## src/rtl/uart_rx_toggle.sv

```systemverilog
// rtl/uart_rx_toggle.sv - 8N1 UART receiver signalling each byte by toggling dataAvail
// Optional feature macro UART_RX_PARITY_EN: 8E1 framing with a PARITY state and a parityErr output.
module uart_rx_toggle #(
    parameter int CLKS_PER_BIT = 434,
    parameter int HALF_BIT     = CLKS_PER_BIT / 2,
    parameter int CNT_W        = 16
) (
    input  logic       CLOCK,
    input  logic       reset,
    input  logic       RX,
    output logic [7:0] data,
    output logic       dataAvail,
`ifdef UART_RX_PARITY_EN
    output logic       parityErr,
`endif
    output logic       frameErr
);

    localparam logic [CNT_W-1:0] BIT_END  = CNT_W'(CLKS_PER_BIT - 1);
    localparam logic [CNT_W-1:0] HALF_END = CNT_W'(HALF_BIT - 1);

    typedef enum logic [2:0] {
        IDLE,
        START,
        DATA,
`ifdef UART_RX_PARITY_EN
        PARITY,
`endif
        STOP,
        BREAK
    } state_t;

    state_t           state, state_n;
    logic             sync1, rxs;
    logic [CNT_W-1:0] cnt, cnt_n;
    logic [2:0]       idx, idx_n;
    logic [7:0]       shift, shift_n;
    logic [7:0]       data_n;
    logic             avail_n;
    logic             ferr_n;
    logic             deliver;

`ifdef UART_RX_PARITY_EN
    logic             par_bad, par_bad_n;
    logic             perr_n;
    assign deliver = rxs && !par_bad;
`else
    assign deliver = rxs;
`endif

    // Two-flop synchroniser; decoding only ever looks at rxs.
    always_ff @(posedge CLOCK) begin
        if (reset) begin
            sync1 <= 1'b1;
            rxs   <= 1'b1;
        end else begin
            sync1 <= RX;
            rxs   <= sync1;
        end
    end

    // Frame decoder state register and registered outputs.
    always_ff @(posedge CLOCK) begin
        if (reset) begin
            state     <= IDLE;
            cnt       <= '0;
            idx       <= '0;
            shift     <= '0;
            data      <= '0;
            dataAvail <= 1'b0;
            frameErr  <= 1'b0;
`ifdef UART_RX_PARITY_EN
            par_bad   <= 1'b0;
            parityErr <= 1'b0;
`endif
        end else begin
            state     <= state_n;
            cnt       <= cnt_n;
            idx       <= idx_n;
            shift     <= shift_n;
            data      <= data_n;
            dataAvail <= avail_n;
            frameErr  <= ferr_n;
`ifdef UART_RX_PARITY_EN
            par_bad   <= par_bad_n;
            parityErr <= perr_n;
`endif
        end
    end

    // Next-state logic: mid-bit sampling driven by the bit-period counter.
    always_comb begin
        state_n = state;
        cnt_n   = cnt;
        idx_n   = idx;
        shift_n = shift;
        data_n  = data;
        avail_n = dataAvail;
        ferr_n  = 1'b0;
`ifdef UART_RX_PARITY_EN
        par_bad_n = par_bad;
        perr_n    = 1'b0;
`endif
        case (state)
            IDLE: begin
                cnt_n = '0;
                if (!rxs) begin
                    state_n = START;
                end
            end
            START: begin
                if (cnt == HALF_END) begin
                    cnt_n = '0;
                    if (!rxs) begin
                        state_n = DATA;
                        idx_n   = '0;
                    end else begin
                        // Start bit gone by its centre: a glitch, not a frame.
                        state_n = IDLE;
                    end
                end else begin
                    cnt_n = cnt + CNT_W'(1);
                end
            end
            DATA: begin
                if (cnt == BIT_END) begin
                    cnt_n        = '0;
                    shift_n[idx] = rxs;
                    idx_n        = idx + 3'd1;
                    if (idx == 3'd7) begin
`ifdef UART_RX_PARITY_EN
                        state_n = PARITY;
`else
                        state_n = STOP;
`endif
                    end
                end else begin
                    cnt_n = cnt + CNT_W'(1);
                end
            end
`ifdef UART_RX_PARITY_EN
            PARITY: begin
                if (cnt == BIT_END) begin
                    cnt_n     = '0;
                    par_bad_n = (^shift) ^ rxs;
                    state_n   = STOP;
                end else begin
                    cnt_n = cnt + CNT_W'(1);
                end
            end
`endif
            STOP: begin
                if (cnt == BIT_END) begin
                    cnt_n = '0;
`ifdef UART_RX_PARITY_EN
                    perr_n = par_bad;
`endif
                    if (deliver) begin
                        data_n  = shift;
                        avail_n = ~dataAvail;
                    end
                    if (rxs) begin
                        // Back to IDLE at stop centre leaves half a bit to catch the next start.
                        state_n = IDLE;
                    end else begin
                        ferr_n  = 1'b1;
                        state_n = BREAK;
                    end
                end else begin
                    cnt_n = cnt + CNT_W'(1);
                end
            end
            BREAK: begin
                // Held-low line must not decode as a stream of 0x00 bytes.
                cnt_n = '0;
                if (rxs) begin
                    state_n = IDLE;
                end
            end
            default: begin
                state_n = IDLE;
                cnt_n   = '0;
            end
        endcase
    end

endmodule
```

## config.mk

```make
export PLATFORM = asap7
export DESIGN_NAME = uart_rx_toggle
export DESIGN_NICKNAME = d
export VERILOG_FILES = /design/src/rtl/uart_rx_toggle.sv
export SDC_FILE = /design/constraint.sdc
export NUM_CORES = 1
export LEC_CHECK = 0
export ABC_AREA = 1
export BUFFER_PORTS_ARGS = -buffer_cell BUFx2_ASAP7_75t_R
export CORE_MARGIN = 1
export CORE_UTILIZATION = 61
export CORNER = BC
export CTS_BUF_LIST = BUFx16f_ASAP7_75t_R
export DETAILED_ROUTE_END_ITERATION = 8
export PLACE_DENSITY = 0.82
export SKIP_LAST_GASP = 1
export SLEW_MARGIN = 10
export SYNTH_ARGS = -nofsm -noshare
export SYNTH_HDL_FRONTEND = slang
export SYNTH_SLANG_ARGS = --single-unit
```

## constraint.sdc

```tcl
# times in ps, capacitances in fF
create_clock -name CLOCK -period 220 [get_ports CLOCK]
set_clock_uncertainty 10 [all_clocks]
set_input_delay 44 -clock CLOCK [delete_from_list [all_inputs] [get_ports CLOCK]]
set_output_delay 44 -clock CLOCK [all_outputs]
set_load 1 [all_outputs]
```

==> results of run 1 <==
## layout by cell type (no fill, tap or decap), types with 9 or more instances in the layout
cell       n
AND2x2    10
AND3x1    11
AOI21x1   24
BUFx2     12
BUFx3     15
DFFHQNx1  42
INVx1     50
NAND2x1   32
NAND2x2   10
NAND3x1   12
NOR2x1    27
NOR2x2    14
OA21x2     9
OAI21x1   17
## flip-flops by register name (all words and copies together) (netlist names)
| register | cells |
|---|---|
| data | 8 |
| deliver | 1 |
| sync1 | 1 |
| idx | 3 |
| dataAvail | 1 |
| frameErr | 1 |
| state | 3 |
| cnt | 16 |
| shift | 8 |
## worst min path at each step
stage,from,end,slack [ps],cells past startpoint
after global placement,sync1$_SDFF_PP1_,deliver$_SDFF_PP1_,21,1
after CTS,RX,sync1$_SDFF_PP1_,16,2
after floorplan,sync1$_SDFF_PP1_,deliver$_SDFF_PP1_,20,1
final,RX,sync1$_SDFF_PP1_,16,2
after detailed placement,sync1$_SDFF_PP1_,deliver$_SDFF_PP1_,21,1
after global routing,RX,sync1$_SDFF_PP1_,16,2
## layout make-up
class	instances	area [µm²]	area share, %
clock buffer	5	1.60	3.73
inverter	55	2.57	5.97
multi-input combinational	199	22.4	52.1
tap	56	1.63	3.80
sequential	42	12.2	28.5
clock inverter	3	0.204	0.475
timing repair buffer	28	2.33	5.43
## cell families (layout without fill, tap and decap cells)
kind of cell           after synthesis  after routing
AO/OA/AOI/OAI                       59             59
XOR/XNOR                             8              8
buffers and inverters               61             91
flip-flops                          42             42
AND/OR/NAND/NOR                    132            132
## power breakdown
group,switching [mW],leakage [nW],internal (mW)
Combinational,0.0511,20.0,0.0256
Clock,0.121,1.76,0.213
Sequential,0.00476,6.87,0.295
Total,0.177,28.6,0.533
## per-stage QoR
stage               instance area (µm²)  worst slack [ps]  utilization, %  hold slack (ps)
finish                             43.0              13.2            72.6             16.4
global route                       43.0              7.41            72.6             16.2
CTS                                43.0              14.5            72.6             15.7
detailed placement                 41.1              13.0            69.5             20.8
global placement                   41.1              16.8            69.5             20.6
floorplan                          37.8              9.03               -             20.4
## routing by layer
| metal | global-route usage [%] | up-vias | wire [µm] |
|---|---|---|---|
| M1 | - | 1005 | - |
| M7 | 0 | - | 0 |
| M2 | 17.1 | 1289 | 230 |
| M5 | 1.89 | 0 | 11 |
| M6 | 0 | 0 | 0 |
| M4 | 2.11 | 13 | 34 |
| M3 | 14.3 | 78 | 263 |
==> results.md, run 1 <==
| Result | Reported |
|---|---|
| Leakage power | 28.6 nW |
| Die height | 9.88 µm |
| Combined global-route utilization of all metal layers | 7.28% |
| Pin count of the biggest net entering global routing | 21 |
| CP dominant cell by count | NOR2x1 |
| RSZ-0062 raised after global routing | false |
| Run status | complete, no violations |
| Critical path's top delay family | simple AND/OR/NAND/NOR gates |
| Worst IR drop on VDD | 5.63 mV |
| Type of the most critical hold path | in2reg |
| Proportion of netlist area held by the largest area contributor | 32.4% |
| Clock buffer count from CTS | 5 |
| Sum of net half-perimeters after detailed placement | 430 µm |
| # setup viols final | 0 |
| Critical path's largest stage delay | 48 ps |
| Post-CTS Setup Repair Bufs | 0 |
| Overall routed net length | 539 µm |
| Register-to-register setup slack | 13 ps |
| Areal power density over the cells | 16,500 mW/mm² |
| Initial standard-cell utilization of the core | 63.9% |
| Simple-gate portion of the synthesized area | 38.4% |
| Crit. Startpoint | cnt[4]$_SDFF_PP0_ |
| Netlist cell types | 30 |
| Critical Path Source Type | flip-flop |
| Fin Setup TNS | 0 ps |
| Total of warnings raised by yosys | 1 |
| Number of global-route vias before repair | 2,248 |
| Congestion Overflow GR | 0 |
| Critical path peak fanout | 5 |
| Compound-gate portion of the synthesized area | 17.3% |
| Floorplan core area | 59.2 µm² |
| Worst Path Arrival | 224 ps |
| Routability-driven placement congestion ratio | 0.546 |
| Number of filler instances in the final layout | 309 |
| Total number of nets in the final design | 334 |
| Start of the worst register-to-register path | cnt[4]$_SDFF_PP0_ |
| Avg Synthesized Cell Area | 0.125 µm² |
| Std cell rows | 28 |
| Post-DR vias/cell | 6.15 |
| Worst-case reg-to-reg path depth | 9 |
| CTS hold repair buffers | 0 |
| Fin crit period | 207 ps |
| Post-synthesis sequential area ratio | 32.4% |
| Input/output buffers | 12 |
| Dominant cells by area after synthesis | DFFHQNx1 (32%), AOI21x1 (7.4%), NAND2x1 (7.4%) |
| FF-to-FF End | shift[1]$_SDFFE_PP0P_ |
| Number of maximum-capacitance constraint violations | 0 |
| Critical Path, Cell by Cell | NOR2x1 -> NAND2x2 -> NOR2x2 -> NAND2x2 -> BUFx3 -> NOR2x1 -> NAND2x1 -> AND2x2 -> NOR2x1 |
| Post-synthesis adder-cell area fraction | 0% |
| Mapped Area | 37.9 µm² |
| CTS tree | done |
| Post-cts resize count | 0 |
| Slew HR | 78.5% |
| Post-route insts no fill | 388 |
| Count of final hold-check violations | 0 |
| Flip-flop and latch count after synthesis | 42 |
| Number of sinks on the clock net | 42 |
| Required time of the critical path | 237 ps |
| Number of gates on the worst path with buffers counted | 9 |
| Maximum number of buffers from clock root to sink | 2 |
| Library cell with the highest instance count after synthesis | INVx1 |
| Post-synthesis xor/xnor area fraction | 3.39% |
| Main flop type after synthesis | DFFHQNx1 |
| Crit share post-route | 94.0% |
| Slowest CP cell | DFFHQNx1 |
| Largest area contributor in the synthesized netlist | DFFHQNx1 |
| Post-synth ARST share | 0% |
| Post-CTS clock slew at the launch and capture registers of the worst setup and hold paths | 9 ps |
| Number of optimization iterations in the first detailed-route pass | 3 |
| Cells after DPL | 380 |
| Detailed-route DRC error count | 0 |
| Global-route wire length before repair | 938 µm |
| Maximum clock frequency | 4840 MHz |
| Root buffer cell | BUFx16f |
| Number of ports placed on the die boundary | 13 |
| Category of the most critical setup path | reg2reg |
| Via total after detailed routing | 2,385 |
| Fraction of layout instances using a drive strength above 1 | 31.3% |
| Largest family of logic cells by synthesized area | simple AND/OR/NAND/NOR gates |
| Insertion delay to the later sink of the worst-skew pair | 32 ps |
| Count of pins over their slew limit | 0 |
| Number of antenna cells inserted | 0 |
| First DRT Iteration DRCs | 11 |
| Drt wl/cell | 1.39 µm |
| Kind of end point of the critical path | flip-flop |
| Htree depth | 2 |
| Transition time at the pin with the least slew margin | 68.6 ps |
| X dimension of the die | 9.88 µm |
| Destination of the critical timing path | shift[1]$_SDFFE_PP0P_ |
| WP buf/inv | 1 |
| Total power | 711 µW |
| Total nets after synthesis | 305 |
| Gate count after technology mapping | 302 |
| Signed area change from the synthesized netlist to the final layout | 13.5% |
| Commonest cells post-synth | INVx1 (49), DFFHQNx1 (42), NAND2x1 (32) |
| Area enclosed by the die boundary | 97.6 µm² |
| Remaining antenna violation count | 0 |
No activity file was read; power rests on OpenSTA's default activity.
==> run 2, diff against run 1 <==
--- a/config.mk
+++ b/config.mk
@@ -8,11 +8,11 @@
 export ABC_AREA = 1
 export BUFFER_PORTS_ARGS = -buffer_cell BUFx2_ASAP7_75t_R
 export CORE_MARGIN = 1
-export CORE_UTILIZATION = 61
+export CORE_UTILIZATION = 45
 export CORNER = BC
 export CTS_BUF_LIST = BUFx16f_ASAP7_75t_R
 export DETAILED_ROUTE_END_ITERATION = 8
-export PLACE_DENSITY = 0.82
+export PLACE_DENSITY = 0.65
 export SKIP_LAST_GASP = 1
 export SLEW_MARGIN = 10
 export SYNTH_ARGS = -nofsm -noshare
==> constraint.sdc (replaced) <==
# times in ps, capacitances in fF
create_clock -name CLOCK -period 200 [get_ports CLOCK]
set_clock_uncertainty 10 [all_clocks]
set_input_delay 40 -clock CLOCK [delete_from_list [all_inputs] [get_ports CLOCK]]
set_output_delay 40 -clock CLOCK [all_outputs]
set_load 1 [all_outputs]
==> run 2 against run 1 <==
Against the previous run:
- sequential power up 9.0%
- cell count up 9.3%
- non-clock buffer count up 26
- sequential share of layout area down 1.7 points
- worst setup slack worse by 7.3 ps
- combinational power up 17%
- die area up 28%
- largest power group unchanged
- critical path depth up 1
- via count down 0.50%
- clock-buffer cell count unchanged
==> results.md, run 2 (synthesized netlist as in run 1, its figures left out) <==
| Result | Reported | Change |
|---|---|---|
| Run status | complete, no violations |  |
| Register-to-register setup slack | 6 ps | -7 ps |
| Signed area change from the synthesized netlist to the final layout | 21.1% |  |
| Leakage power | 33.1 nW | +16% |
| Multi-input gate area in the final layout | 22.4 µm² | unchanged |
| Fin crit period | 194 ps | -12.7 ps |
| Number of optimization iterations in the first detailed-route pass | 4 | +1 |
| Input/output buffers | 12 | unchanged |
| Slew HR | 79.5% | +0.98 points |
| Design area | 45.8 µm² | +6.7% |
| Slowest CP cell | DFFHQNx1 |  |
| Placement-stage cell area | 43.8 µm² | +6.5% |
| Seq pwr share | 41.0% | -1.2 points |
| Internal Dissipation | 592 µW | +11% |
| Total power | 796 µW | +12% |
| Insertion delay to the later sink of the worst-skew pair | 32 ps | about the same |
| Number of antenna cells inserted | 0 | unchanged |
| Number of global-route vias before repair | 2,369 | +5.4% |
| Most used cells in the layout excluding fill and tap cells | INVx1 (49), DFFHQNx1 (39), BUFx3 (37) |  |
| Areal power density over the cells | 17,400 mW/mm² | +5.0% |
| Fraction of layout instances using a drive strength above 1 | 37.4% | +6.1 points |
| Part of the total power dissipated in the clock network | 47.6% | +0.6 points |
| Worst slack after detailed placement | 3.16 ps | -9.86 ps |
| Count of final hold-check violations | 0 | unchanged |
| Most frequent standard cell in the layout excluding fill and tap cells | INVx1 |  |
| First DRT Iteration DRCs | 27 | +16 |
| Overall routed net length | 575 µm | +6.7% |
| Via total after detailed routing | 2,373 | -0.50% |
| Critical Path, Cell by Cell | NAND2x1 -> INVx2 -> NAND2x2 -> NOR2x2 -> NAND2x2 -> BUFx6f -> NOR2x1 -> NAND2x1 -> AND2x2 -> NOR2x1 |  |
| Transition time at the pin with the least slew margin | 65.5 ps | -3.14 ps |
| Global-route wire length before repair | 1030 µm | +10% |
| Detailed-route DRC error count | 0 | unchanged |
| Post-cts resize count | 0 | unchanged |
| Critical path's largest stage delay | 39 ps | -9 ps |
| Htree depth | 2 | unchanged |
| Remaining antenna violation count | 0 | unchanged |
| P_sw | 204 µW | +15% |
| Largest registers | cnt: 16 flops, data: 8 flops, shift: 8 flops |  |
| Post-DR vias/cell | 5.60 | -9.0% |
| Worst IR drop on VDD | 6.14 mV | +9.2% |
| Type of the most critical hold path | in2reg |  |
| Floorplan core area | 81.3 µm² | +37% |
| FF-to-FF End | shift[0]$_SDFFE_PP0P_ |  |
| Number of ports placed on the die boundary | 13 | unchanged |
| Routability-driven placement congestion ratio | 0.567 | +3.9% |
| Cells after DPL | 414 | +8.9% |
| M2 routed wirelength after detailed routing | 235 µm | +2.2% |
| Root buffer cell | BUFx16f |  |
| Die height | 11.2 µm | +13% |
| Initial standard-cell utilization of the core | 46.5% | -17 points |
| CTS tree | done |  |
| Category of the most critical setup path | reg2reg |  |
| Maximum clock frequency | 5150 MHz | +6.5% |
| Comb pwr share | 11.3% | +0.5 points |
| Clock buffer count from CTS | 5 | unchanged |
| Critical path peak fanout | 5 | unchanged |
| Sequential cell area in the final layout | 12.3 µm² | +0.36% |
| Start of the worst register-to-register path | cnt[14]$_SDFF_PP0_ |  |
| Std cell rows | 33 | +18% |
| Worst hold stages | 2 | unchanged |
| Startpoint of the lowest-slack hold path | RX |  |
| Pin count of the biggest net entering global routing | 21 | unchanged |
| CTS hold repair buffers | 0 | unchanged |
| Total number of nets in the final design | 360 | +7.8% |
| Post-route insts no fill | 424 | +9.3% |
| # setup viols final | 0 | unchanged |
| Critical Path Source Type | flip-flop |  |
| Number of sinks on the clock net | 42 | unchanged |
| Crit share post-route | 97.1% | +3.1 points |
| Count of pins over their slew limit | 0 | unchanged |
| Total M4 wirelength after detailed routing | 33 µm | -2.9% |
| Sum of net half-perimeters after detailed placement | 476 µm | +11% |
| Total length of routed M3 wires | 295 µm | +12% |
| Worst-case reg-to-reg path depth | 10 | +1 |
| Post-route core utilization | 56.4% | -16 points |
| Maximum number of buffers from clock root to sink | 2 | unchanged |
| Congestion Overflow GR | 0 | unchanged |
| Kind of end point of the critical path | flip-flop |  |
| Fin Setup TNS | 0 ps | unchanged |
| RSZ-0062 raised after global routing | false |  |
| Biggest register | cnt |  |
| Switching part of the total | 25.6% | +0.68 points |
| Number of filler instances in the final layout | 435 | +41% |
| X dimension of the die | 11.2 µm | +13% |
| Worst Path Arrival | 211 ps | -12 ps |
| Number of maximum-capacitance constraint violations | 0 | unchanged |
| Worst-case hold slack | 12.5 ps | -3.88 ps |
| Hold EP | sync1$_SDFF_PP1_ |  |
| Max reg flops | 16 | unchanged |
| Drt wl/cell | 1.36 µm | -2.4% |
| Combined global-route utilization of all metal layers | 6.32% | -0.96 points |
| Setup slack after layout | 5.89 ps | -7.30 ps |
| Required time of the critical path | 217 ps | -20 ps |
| Post-CTS clock slew at the launch and capture registers of the worst setup and hold paths | 9 ps | about the same |
| Area enclosed by the die boundary | 125 µm² | +28% |
[run 2: cell types whose count changed in the layout (fill, tap and decap cells not counted)]
cell / change
INVx2: -1
DFFHQNx2: +3
INVx3: +2
BUFx3: +22
INVx1: -1
DFFHQNx1: -3
BUFx6f: +4
[run 2: worst max-delay path by stage]
stage | start | endpoint | cells past startpoint
CTS | cnt[4]$_SDFF_PP0_ | shift[0]$_SDFFE_PP0P_ | 9
floorplan | cnt[2]$_SDFF_PP0_ | cnt[12]$_SDFF_PP0_ | 10
global route | cnt[12]$_SDFF_PP0_ | shift[0]$_SDFFE_PP0P_ | 10
global placement | cnt[7]$_SDFF_PP0_ | shift[0]$_SDFFE_PP0P_ | 9
detailed placement | cnt[4]$_SDFF_PP0_ | shift[0]$_SDFFE_PP0P_ | 9
finish | cnt[14]$_SDFF_PP0_ | shift[0]$_SDFFE_PP0P_ | 10
[run 2: cell type report]
type                            instances  area share, %
Sequential cell                        42           26.8
Multi-Input combinational cell        199           48.8
Timing Repair Buffer                   54           10.6
Inverter                               55           5.60
Tap cell                               66           4.20
Clock inverter                          3          0.541
Clock buffer                            5           3.50
[run 2: layer usage]
metal	track usage, %	vias to the layer above	share of wire (%)
M4	1.69	13	5.7
M2	14.1	1241	41
M5	1.52	0	1.9
M7	0	-	0
M6	0	0	0
M3	13.3	62	51
M1	-	1057	-
[run 2: what timing repair did]
item | 4_1_cts | 5_1_grt
endpoints found under the setup margin | 0 | 12
hold endpoints to repair | 0 | 0
setup buffers | 0 | 2
[run 2: worst max-delay path, delay by kind of cell (launching register included)]
kind          cells  cell delay [ps]
flops             1               39
buf+inv           2               25
simple gates      8              114
[run 2: power groups by stage]
| stage | registers [mW] | logic [mW] | clock network [mW] |
|---|---|---|---|
| 2_1_floorplan | 0.336 | 0.0720 | 0 |
| 3_3_place_gp | 0.335 | 0.0902 | 0 |
| 3_5_place_dp | 0.335 | 0.0903 | 0 |
| 4_1_cts | 0.327 | 0.0906 | 0.381 |
| 5_1_grt | 0.327 | 0.0947 | 0.391 |
| 6_report | 0.327 | 0.0900 | 0.379 |
==> run 3, diff against run 2 <==
--- a/config.mk
+++ b/config.mk
@@ -11,8 +11,10 @@
 export CORE_UTILIZATION = 45
 export CORNER = BC
 export CTS_BUF_LIST = BUFx16f_ASAP7_75t_R
+export CTS_CLUSTER_DIAMETER = 10
 export DETAILED_ROUTE_END_ITERATION = 8
 export PLACE_DENSITY = 0.65
+export RECOVER_POWER = 100
 export SKIP_LAST_GASP = 1
 export SLEW_MARGIN = 10
 export SYNTH_ARGS = -nofsm -noshare
==> run 3 against run 2 <==
Against the previous run:
- critical endpoint is now shift[7]$_SDFFE_PP0P_
- register-to-register slack about the same
- total power about the same
- utilization down 0.16 points
- first-iteration DRC count up 15%
- critical path depth down 2
- die area unchanged
==> results.md, run 3 (synthesized netlist as in run 1, its figures left out) <==
| Result | Reported | Change |
|---|---|---|
| Run status | complete, no violations |  |
| Worst-case reg-to-reg path depth | 8 | -2 |
| Critical path peak fanout | 3 | -2 |
| Number of antenna cells inserted | 0 | unchanged |
| RSZ-0062 raised after global routing | false |  |
| # setup viols final | 0 | unchanged |
| Total number of nets in the final design | 360 | unchanged |
| Worst hold stages | 2 | unchanged |
| Most frequent standard cell in the layout excluding fill and tap cells | INVx1 |  |
| Biggest register | cnt |  |
| Drt wl/cell | 1.36 µm | unchanged |
| Combined global-route utilization of all metal layers | 6.32% | unchanged |
| Floorplan core area | 81.3 µm² | unchanged |
| Worst Path Arrival | 203 ps | -8 ps |
| Category of the most critical setup path | reg2reg |  |
| Number of global-route vias before repair | 2,369 | unchanged |
| Critical Path, Cell by Cell | NOR2x1 -> BUFx2 -> AND2x2 -> NAND3x1 -> NOR2x1 -> NAND2x1 -> OAI21x1 -> AOI21x1 |  |
| Top Usage Layer GRT | M2 |  |
| Required time of the critical path | 209 ps | -9 ps |
| Slowest CP cell | DFFHQNx1 |  |
| M2 routed wirelength after detailed routing | 235 µm | unchanged |
| Area enclosed by the die boundary | 125 µm² | unchanged |
| Die height | 11.2 µm | unchanged |
| Largest registers | cnt: 16 flops, data: 8 flops, shift: 8 flops |  |
| Max reg flops | 16 | unchanged |
| Total power | 796 µW | about the same |
| Type of the most critical hold path | in2reg |  |
| Placement-stage cell area | 43.8 µm² | unchanged |
| Routability-driven placement congestion ratio | 0.567 | unchanged |
| Sum of net half-perimeters after detailed placement | 476 µm | unchanged |
| Kind of end point of the critical path | flip-flop |  |
| Post-CTS Setup Repair Bufs | 0 | unchanged |
| Total length of routed M3 wires | 296 µm | +0.34% |
| Multi-input gate area in the final layout | 22.4 µm² | unchanged |
| Count of pins over their slew limit | 0 | unchanged |
| Remaining antenna violation count | 0 | unchanged |
| Global-route track usage on M2 | 14.1% | unchanged |
| Critical Path Source Type | flip-flop |  |
| X dimension of the die | 11.2 µm | unchanged |
| Register-to-register setup slack | 6 ps | about the same |
| Maximum clock frequency | 5140 MHz | -0.19% |
| Post-cts resize count | 0 | unchanged |
| Critical path's largest stage delay | 43 ps | +5 ps |
| Via total after detailed routing | 2,385 | +0.51% |
| Number of optimization iterations in the first detailed-route pass | 4 | unchanged |
| Congestion Overflow GR | 0 | unchanged |
| Design area | 45.7 µm² | -0.29% |
| CTS hold repair buffers | 0 | unchanged |
| M3 GRT Util | 13.3% | unchanged |
| Std cell rows | 33 | unchanged |
| Most used cells in the layout excluding fill and tap cells | INVx1 (49), DFFHQNx1 (39), BUFx3 (33) |  |
| CTS tree | done |  |
| Startpoint of the lowest-slack hold path | RX |  |
| Start of the worst register-to-register path | cnt[7]$_SDFF_PP0_ |  |
| Worst-case hold slack | 12.5 ps | +0.000800 ps |
| Number of ports placed on the die boundary | 13 | unchanged |
| Sequential cell area in the final layout | 12.3 µm² | unchanged |
| Htree depth | 2 | unchanged |
| Number of filler instances in the final layout | 435 | unchanged |
| Signed area change from the synthesized netlist to the final layout | 20.8% |  |
| Hold EP | sync1$_SDFF_PP1_ |  |
| Pin count of the biggest net entering global routing | 21 | unchanged |
| Insertion delay to the later sink of the worst-skew pair | 32 ps | about the same |
| CP dominant cell by count | NOR2x1 |  |
| FF-to-FF End | shift[7]$_SDFFE_PP0P_ |  |
| Cells after DPL | 414 | unchanged |
| Post-CTS clock slew at the launch and capture registers of the worst setup and hold paths | 10 ps | about the same |
| Number of maximum-capacitance constraint violations | 0 | unchanged |
| Fin crit period | 194 ps | +0.377 ps |
| Clock buffer count from CTS | 5 | unchanged |
| Transition time at the pin with the least slew margin | 92.4 ps | +26.9 ps |
| Maximum number of buffers from clock root to sink | 2 | unchanged |
| M4 Use GR | 1.69% | unchanged |
| Number of sinks on the clock net | 42 | unchanged |
| Initial standard-cell utilization of the core | 46.5% | unchanged |
| Crit share post-route | 97.2% | +0.19 points |
| Fraction of layout instances using a drive strength above 1 | 37.4% | unchanged |
| Count of final hold-check violations | 0 | unchanged |
| Overall routed net length | 575 µm | unchanged |
| Leakage power | 32.7 nW | -1.0% |
| Detailed-route DRC error count | 0 | unchanged |
| Post-DR vias/cell | 5.63 | +0.51% |
| Global-route wire length before repair | 1030 µm | unchanged |
| Total M4 wirelength after detailed routing | 32 µm | -3.0% |
| Input/output buffers | 12 | unchanged |
| Root buffer cell | BUFx16f |  |
| WP buf/inv | 1 | -1 |
| Areal power density over the cells | 17,400 mW/mm² | +0.28% |
| Post-route insts no fill | 424 | unchanged |
| Critical path's top delay family | simple AND/OR/NAND/NOR gates |  |
| Worst IR drop on VDD | 6.16 mV | +0.27% |
| Slew HR | 71.1% | -8.4 points |
| First DRT Iteration DRCs | 31 | +15% |
-- run 3: cell types whose count changed in the layout (fill, tap and decap cells not counted) --
cell | before | now
BUFx2 | 12 | 17
BUFx3 | 37 | 33
BUFx6f | 5 | 4
-- run 3: worst max-delay path by stage --
stage / start / endpoint / slack (ps) / cells after the start
floorplan: cnt[2]$_SDFF_PP0_ / cnt[12]$_SDFF_PP0_ / -4 / 10
global placement: cnt[7]$_SDFF_PP0_ / shift[0]$_SDFFE_PP0P_ / 5 / 9
detailed placement: cnt[4]$_SDFF_PP0_ / shift[0]$_SDFFE_PP0P_ / 3 / 9
CTS: cnt[4]$_SDFF_PP0_ / shift[0]$_SDFFE_PP0P_ / 4 / 9
global route: cnt[12]$_SDFF_PP0_ / shift[0]$_SDFFE_PP0P_ / 0.3 / 10
finish: cnt[7]$_SDFF_PP0_ / shift[7]$_SDFFE_PP0P_ / 6 / 8
-- run 3: layer usage --
| layer | share of wire, % | vias to the layer above |
|---|---|---|
| M1 | - | 1057 |
| M2 | 41 | 1255 |
| M3 | 51 | 60 |
| M4 | 5.6 | 13 |
| M5 | 1.9 | 0 |
| M6 | 0 | 0 |
| M7 | 0 | - |
-- run 3: cell type report --
cell class | instances | share of cell area [%]
Clock buffer | 5 | 3.51
Clock inverter | 3 | 0.542
Inverter | 55 | 5.61
Multi-Input combinational cell | 199 | 48.9
Sequential cell | 42 | 26.9
Tap cell | 66 | 4.21
Timing Repair Buffer | 54 | 10.3
-- run 3: where the power goes --
part | leakage [nW] | switching (mW) | internal [mW] | total (mW)
sequential | 7.01 | 0.00277 | 0.324 | 0.327
combinational | 23.9 | 0.0585 | 0.0312 | 0.0896
clock | 1.81 | 0.143 | 0.237 | 0.380
-- run 3: metrics by stage --
stage | utilization, % | setup WS (ps) | TNS (ps)
after floorplan | - | -4.15 | -32.8
after detailed placement | 53.9 | 3.16 | 0
after CTS | 56.2 | 4.19 | 0
after global routing | 56.2 | 0.311 | 0
final | 56.2 | 5.51 | 0
after global placement | 53.9 | 4.87 | 0
